$ cat config.mk
export PLATFORM = ihp-sg13g2
export DESIGN_NAME = fp_regfile_sb
export DESIGN_NICKNAME = d
export VERILOG_FILES = /design/src/rtl/fp_regfile_sb.sv
export SDC_FILE = /design/constraint.sdc
export NUM_CORES = 2
export LEC_CHECK = 0
export BUFFER_PORTS_ARGS = -buffer_cell sg13g2_buf_4
export CAP_MARGIN = 0
export CORE_MARGIN = 18
export CORE_UTILIZATION = 55
export DETAILED_ROUTE_END_ITERATION = 10
export PLACE_DENSITY = 0.8
export SLEW_MARGIN = 0
export SYNTH_ARGS = -nofsm -noshare
export SYNTH_HDL_FRONTEND = slang
export SYNTH_SLANG_ARGS = --single-unit
$ cat constraint.sdc
create_clock -name clk -period 2.4 [get_ports clk]
set_clock_uncertainty 0.2 [all_clocks]
set_input_delay 0.36 -clock clk [delete_from_list [all_inputs] [get_ports clk]]
set_output_delay 0.36 -clock clk [all_outputs]
set_load 0.1 [all_outputs]
$ cat src/rtl/fp_regfile_sb.sv
// fp_regfile_sb: 32-entry single-precision FP register file with busy-bit scoreboard.
// Two combinational read ports feed the FP adder operands. The write port takes
// the adder result at writeback and bypasses it to same-cycle readers. The
// scoreboard stalls issue while a source or destination has a write in flight.
module fp_regfile_sb #(
  parameter int NUM_REGS = 32,
  parameter int ADDR_W   = 5,
  parameter int DATA_W   = 32,
  parameter int FTZ      = 1
) (
  input  logic                clk,
  input  logic                rst,
  input  logic [ADDR_W-1:0]   rs1_addr,
  input  logic [ADDR_W-1:0]   rs2_addr,
  output logic [DATA_W-1:0]   rs1_data,
  output logic [DATA_W-1:0]   rs2_data,
  input  logic                we,
  input  logic [ADDR_W-1:0]   wr_addr,
  input  logic [DATA_W-1:0]   wr_data,
  input  logic                issue_valid,
  input  logic [ADDR_W-1:0]   issue_rd,
  input  logic                issue_uses_rs2,
  output logic                stall,
  output logic [NUM_REGS-1:0] busy_vec
);

  // Flush-to-zero: a zero exponent field (zero or denormal) keeps only the sign.
  function automatic logic [DATA_W-1:0] ftz_value(input logic [DATA_W-1:0] v);
    if ((FTZ != 0) && (v[DATA_W-2 -: 8] == 8'd0))
      return {v[DATA_W-1], {(DATA_W-1){1'b0}}};
    return v;
  endfunction

  logic [DATA_W-1:0]   regs [NUM_REGS];
  logic [DATA_W-1:0]   wr_value;
  logic [NUM_REGS-1:0] wr_onehot;
  logic [NUM_REGS-1:0] eff_busy;
  logic [NUM_REGS-1:0] busy_nxt;
  logic                accept;

  // Value actually committed, shared by the storage write and the bypass path.
  always_comb begin
    wr_value = ftz_value(wr_data);
  end

  // Read ports: a write landing this cycle is forwarded ahead of the array.
  always_comb begin
    rs1_data = regs[rs1_addr];
    rs2_data = regs[rs2_addr];
    if (we && (wr_addr == rs1_addr)) rs1_data = wr_value;
    if (we && (wr_addr == rs2_addr)) rs2_data = wr_value;
  end

  // A register completing writeback this cycle counts as ready for issue.
  always_comb begin
    wr_onehot = '0;
    if (we) wr_onehot[wr_addr] = 1'b1;
    eff_busy = busy_vec & ~wr_onehot;
  end

  // Issue hazard check: RAW on either used source, WAW on the destination.
  always_comb begin
    stall  = issue_valid &&
             (eff_busy[rs1_addr] ||
              (issue_uses_rs2 && eff_busy[rs2_addr]) ||
              eff_busy[issue_rd]);
    accept = issue_valid && !stall;
  end

  // Next scoreboard state: writeback clears first, so an accepted issue to
  // the same register leaves its bit set.
  always_comb begin
    busy_nxt = busy_vec;
    if (we)     busy_nxt[wr_addr]  = 1'b0;
    if (accept) busy_nxt[issue_rd] = 1'b1;
  end

  // Register array storage; reset clears every entry and overrides writeback.
  always_ff @(posedge clk) begin
    if (rst) begin
      for (int i = 0; i < NUM_REGS; i++) regs[i] <= '0;
    end else if (we) begin
      regs[wr_addr] <= wr_value;
    end
  end

  // Scoreboard register; reset discards every in-flight write.
  always_ff @(posedge clk) begin
    if (rst) busy_vec <= '0;
    else     busy_vec <= busy_nxt;
  end

endmodule

==> results.md <==
* Worst r2r src: busy_vec[2]
* Yosys cell types at 36
* Status: complete, but fails checks
* Max-fanout violation count at 1
* Worst Path Arrival at 2.01 ns
* Most used cell, CP: a22oi_1
* TritonRoute pass-1 iters at 5
* Port Buf Inserts at 153
* Final Cycle Share at 107%
* Nets at 8,247
* RSZ-0062 raised after global routing: yes
* CP Data Required Time at 1.84 ns
* Die area at 240,000 um2
* Crit-path slowest cell: and4_1
* WL/cell at 42.2 um
* Die Span Y at 490 um
* Critical-path cell list: buf_16, nor2b_2, buf_8, nand3_1, buf_2, a22oi_1, a22oi_1, a22oi_1, and4_1, nand3_1, and2_2, buf_16
* Metal4 Routed Length at 42,600 um
* Routed WL at 346,000 um
* Clock sinks at 1,056
* Commonest non-fill, non-tap cell in the layout: nand2_1
* Max Cap Viol at 0
* Mapped Area at 114,000 um2
* Core Rows at 119
* Mapped Avg Cell Area at 18.2 um2
* Final min period at 2.57 ns
* Prevailing post-synth register cell: dfrbpq_1
* Setup TNS at -0.184 ns
* Classification of the worst setup path: in2out
* Pwr Density at 321 nW/um2
* H-tree levels at 5
* Highest Clock Rate at 389 MHz
* Synth Warn # at 1
* Core box area at 204,000 um2
* R2R depth at 11
* Post-route Metal2 wirelength at 148,000 um
* Initial core utilization at 55.6%
* Hold Crit Depth at 3
* WHS Endpoint: regs[8][12]
* Flops & latches, synth at 1,056
* # Taps at 0
* Share of the yosys chip area belonging to registers at 45.6%
* Max incr delay on CP at 0.20 ns
* Die X at 490 um
* HPWL Detailed at 257,000 um
* Vias in the first global route at 55,759
* Skew-Pair Late Insertion Delay at 0.42 ns
* Via count at 59,809
* Flop2flop setup slack at 0.35 ns
* Min-delay src: rst
* Vias per cell at 7.30
* Metal3 wire len at 151,000 um
* Worst Path Max Fanout at 6
* Setup crit end kind: primary output
* Tot GR Track Use at 17.8%
* LEAKAGE at 5060 nW
* VDD IR-drop max at 20.3 mV
* Final hold slack at 0.0754 ns
* Post-route ant nets at 0
* Final Instance Area at 139,000 um2
* Final setup margin at -0.171 ns
* Cell Area, Placed at 130,000 um2
* Final hold violations at 0
* DRC viols at 0
* Most frequent cells in the layout: nand2_1 (2,144), a21oi_1 (1,090), tiehi (1,056)
* Initial antenna violation count at 1
* Area growth syn-to-layout at 22.8%
* CTS clk-pin slew, worst paths at 0.02 ns
* Rel. slew slack at 75.5%
* Fillers at 8,678
* Largest net degree at the start of global routing at 17
* Setup violators final at 4
* Violated checks: fanout limit, setup timing
* Dpl ws at -0.628 ns
* Final Slew Violations at 0
* Crit start category: input port
* Total gr overflow at 0
* First-pass GRT wire length at 487,000 um
* Root buffer cell: buf_16
* Final Wtd Congestion at 0.582
* CTS tree: done
* FF-to-FF End: busy_vec[18]
* Synthesized instance count at 6,250
* Fraction of layout cells with a size suffix above 1 at 10.1%
* Initial DRC count at 6,652
* Io pins at 154
* HP Class: in2reg
* CTS Buf Count at 181
* Actual slew at the worst max-slew pin at 0.615 ns
* CTS Buffer Depth at 4
[flip-flops by register name, summed over array words and instances, names as in the netlist]
signal	cells
regs	1024
busy_vec	32
[logic make-up after synthesis]
group	Yosys count	share of synthesized area, %
AO/OA/AOI/OAI	1230	9.88
AND/OR/NAND/NOR	2542	17.1
other	1	0.00639
XOR/XNOR	10	0.128
buffers and inverters	771	5.89
multiplexers	640	21.4
flip-flops	1056	45.6
[area by class of cell]
type | count | area (um2) | share of cell area, %
repair buffers | 1459 | 16300 | 11.7
diodes | 1 | 5.44 | 0.00390
tie cells | 1056 | 7660 | 5.50
flip-flops and latches | 1056 | 51700 | 37.1
multi-input cells | 4422 | 55300 | 39.6
inverters | 14 | 76.2 | 0.0547
clock buffers | 185 | 8390 | 6.02
[worst max path at each step]
stage	from	end	depth (start not counted)
6_report	we	stall	12
3_5_place_dp	rs1_addr[2]	rs1_data[6]	12
5_1_grt	wr_addr[2]	stall	11
4_1_cts	we	stall	12
2_1_floorplan	rs2_addr[2]	rs2_data[27]	10
3_3_place_gp	wr_addr[2]	busy_vec[18]	13
[metal layers]
| metal | share of wire (%) | GRT usage, % |
|---|---|---|
| Metal5 | 1.2 | 0.462 |
| Metal4 | 12 | 2.98 |
| Metal3 | 44 | 28.3 |
| Metal2 | 43 | 41.1 |
[power breakdown]
part	internal [mW]	switching (mW)	total, mW
clock network	11.2	5.81	17.0
logic	1.76	1.79	3.55
registers	24.0	0.0740	24.1
total	37.0	7.68	44.7
[synthesized netlist by cell type, types with 8 or more instances]
cell type / count / area share [%]
a21oi_1: 1109 / 8.9
a22oi_1: 14 / 0.13
and2_1: 67 / 0.54
buf_1: 537 / 3.4
buf_2: 157 / 1.3
buf_4: 36 / 0.46
buf_8: 21 / 0.44
dfrbpq_1: 1056 / 46
inv_1: 14 / 0.067
mux4_1: 637 / 21
nand2_1: 2145 / 14
nand2b_1: 10 / 0.080
nand3_1: 70 / 0.56
nand3b_1: 27 / 0.30
nand4_1: 64 / 0.61
nor2_1: 53 / 0.34
nor2b_1: 55 / 0.44
nor3_1: 8 / 0.064
nor4_1: 11 / 0.11
o21ai_1: 100 / 0.80
or2_1: 10 / 0.080
xor2_1: 8 / 0.10
[critical path, delay by kind of cell]
kind,cells,cell delay [ns]
simple gates,5,0.86
buf+inv,4,0.44
compound gates,3,0.34
[timing repair]
| action | CTS | global route |
|---|---|---|
| gates resized for setup | 54 | 63 |
| endpoints found under the setup margin | 31 | 74 |
| hold buffers | 4 | 0 |
| setup buffers | 51 | 7 |
| hold endpoints to repair | 7 | 0 |
| pin swaps | 15 | 20 |
[stage by stage]
stage | utilization (%) | std cells | power [mW]
final | 68.2 | 8193 | 44.7
after floorplan | - | 7305 | 26.8
after global routing | 68.2 | 8193 | 45.3
after detailed placement | 63.5 | 7947 | 27.6
after CTS | 68.0 | 8186 | 44.3
after global placement | 63.5 | 7943 | 27.6
Power figures use the tool's default switching activity.
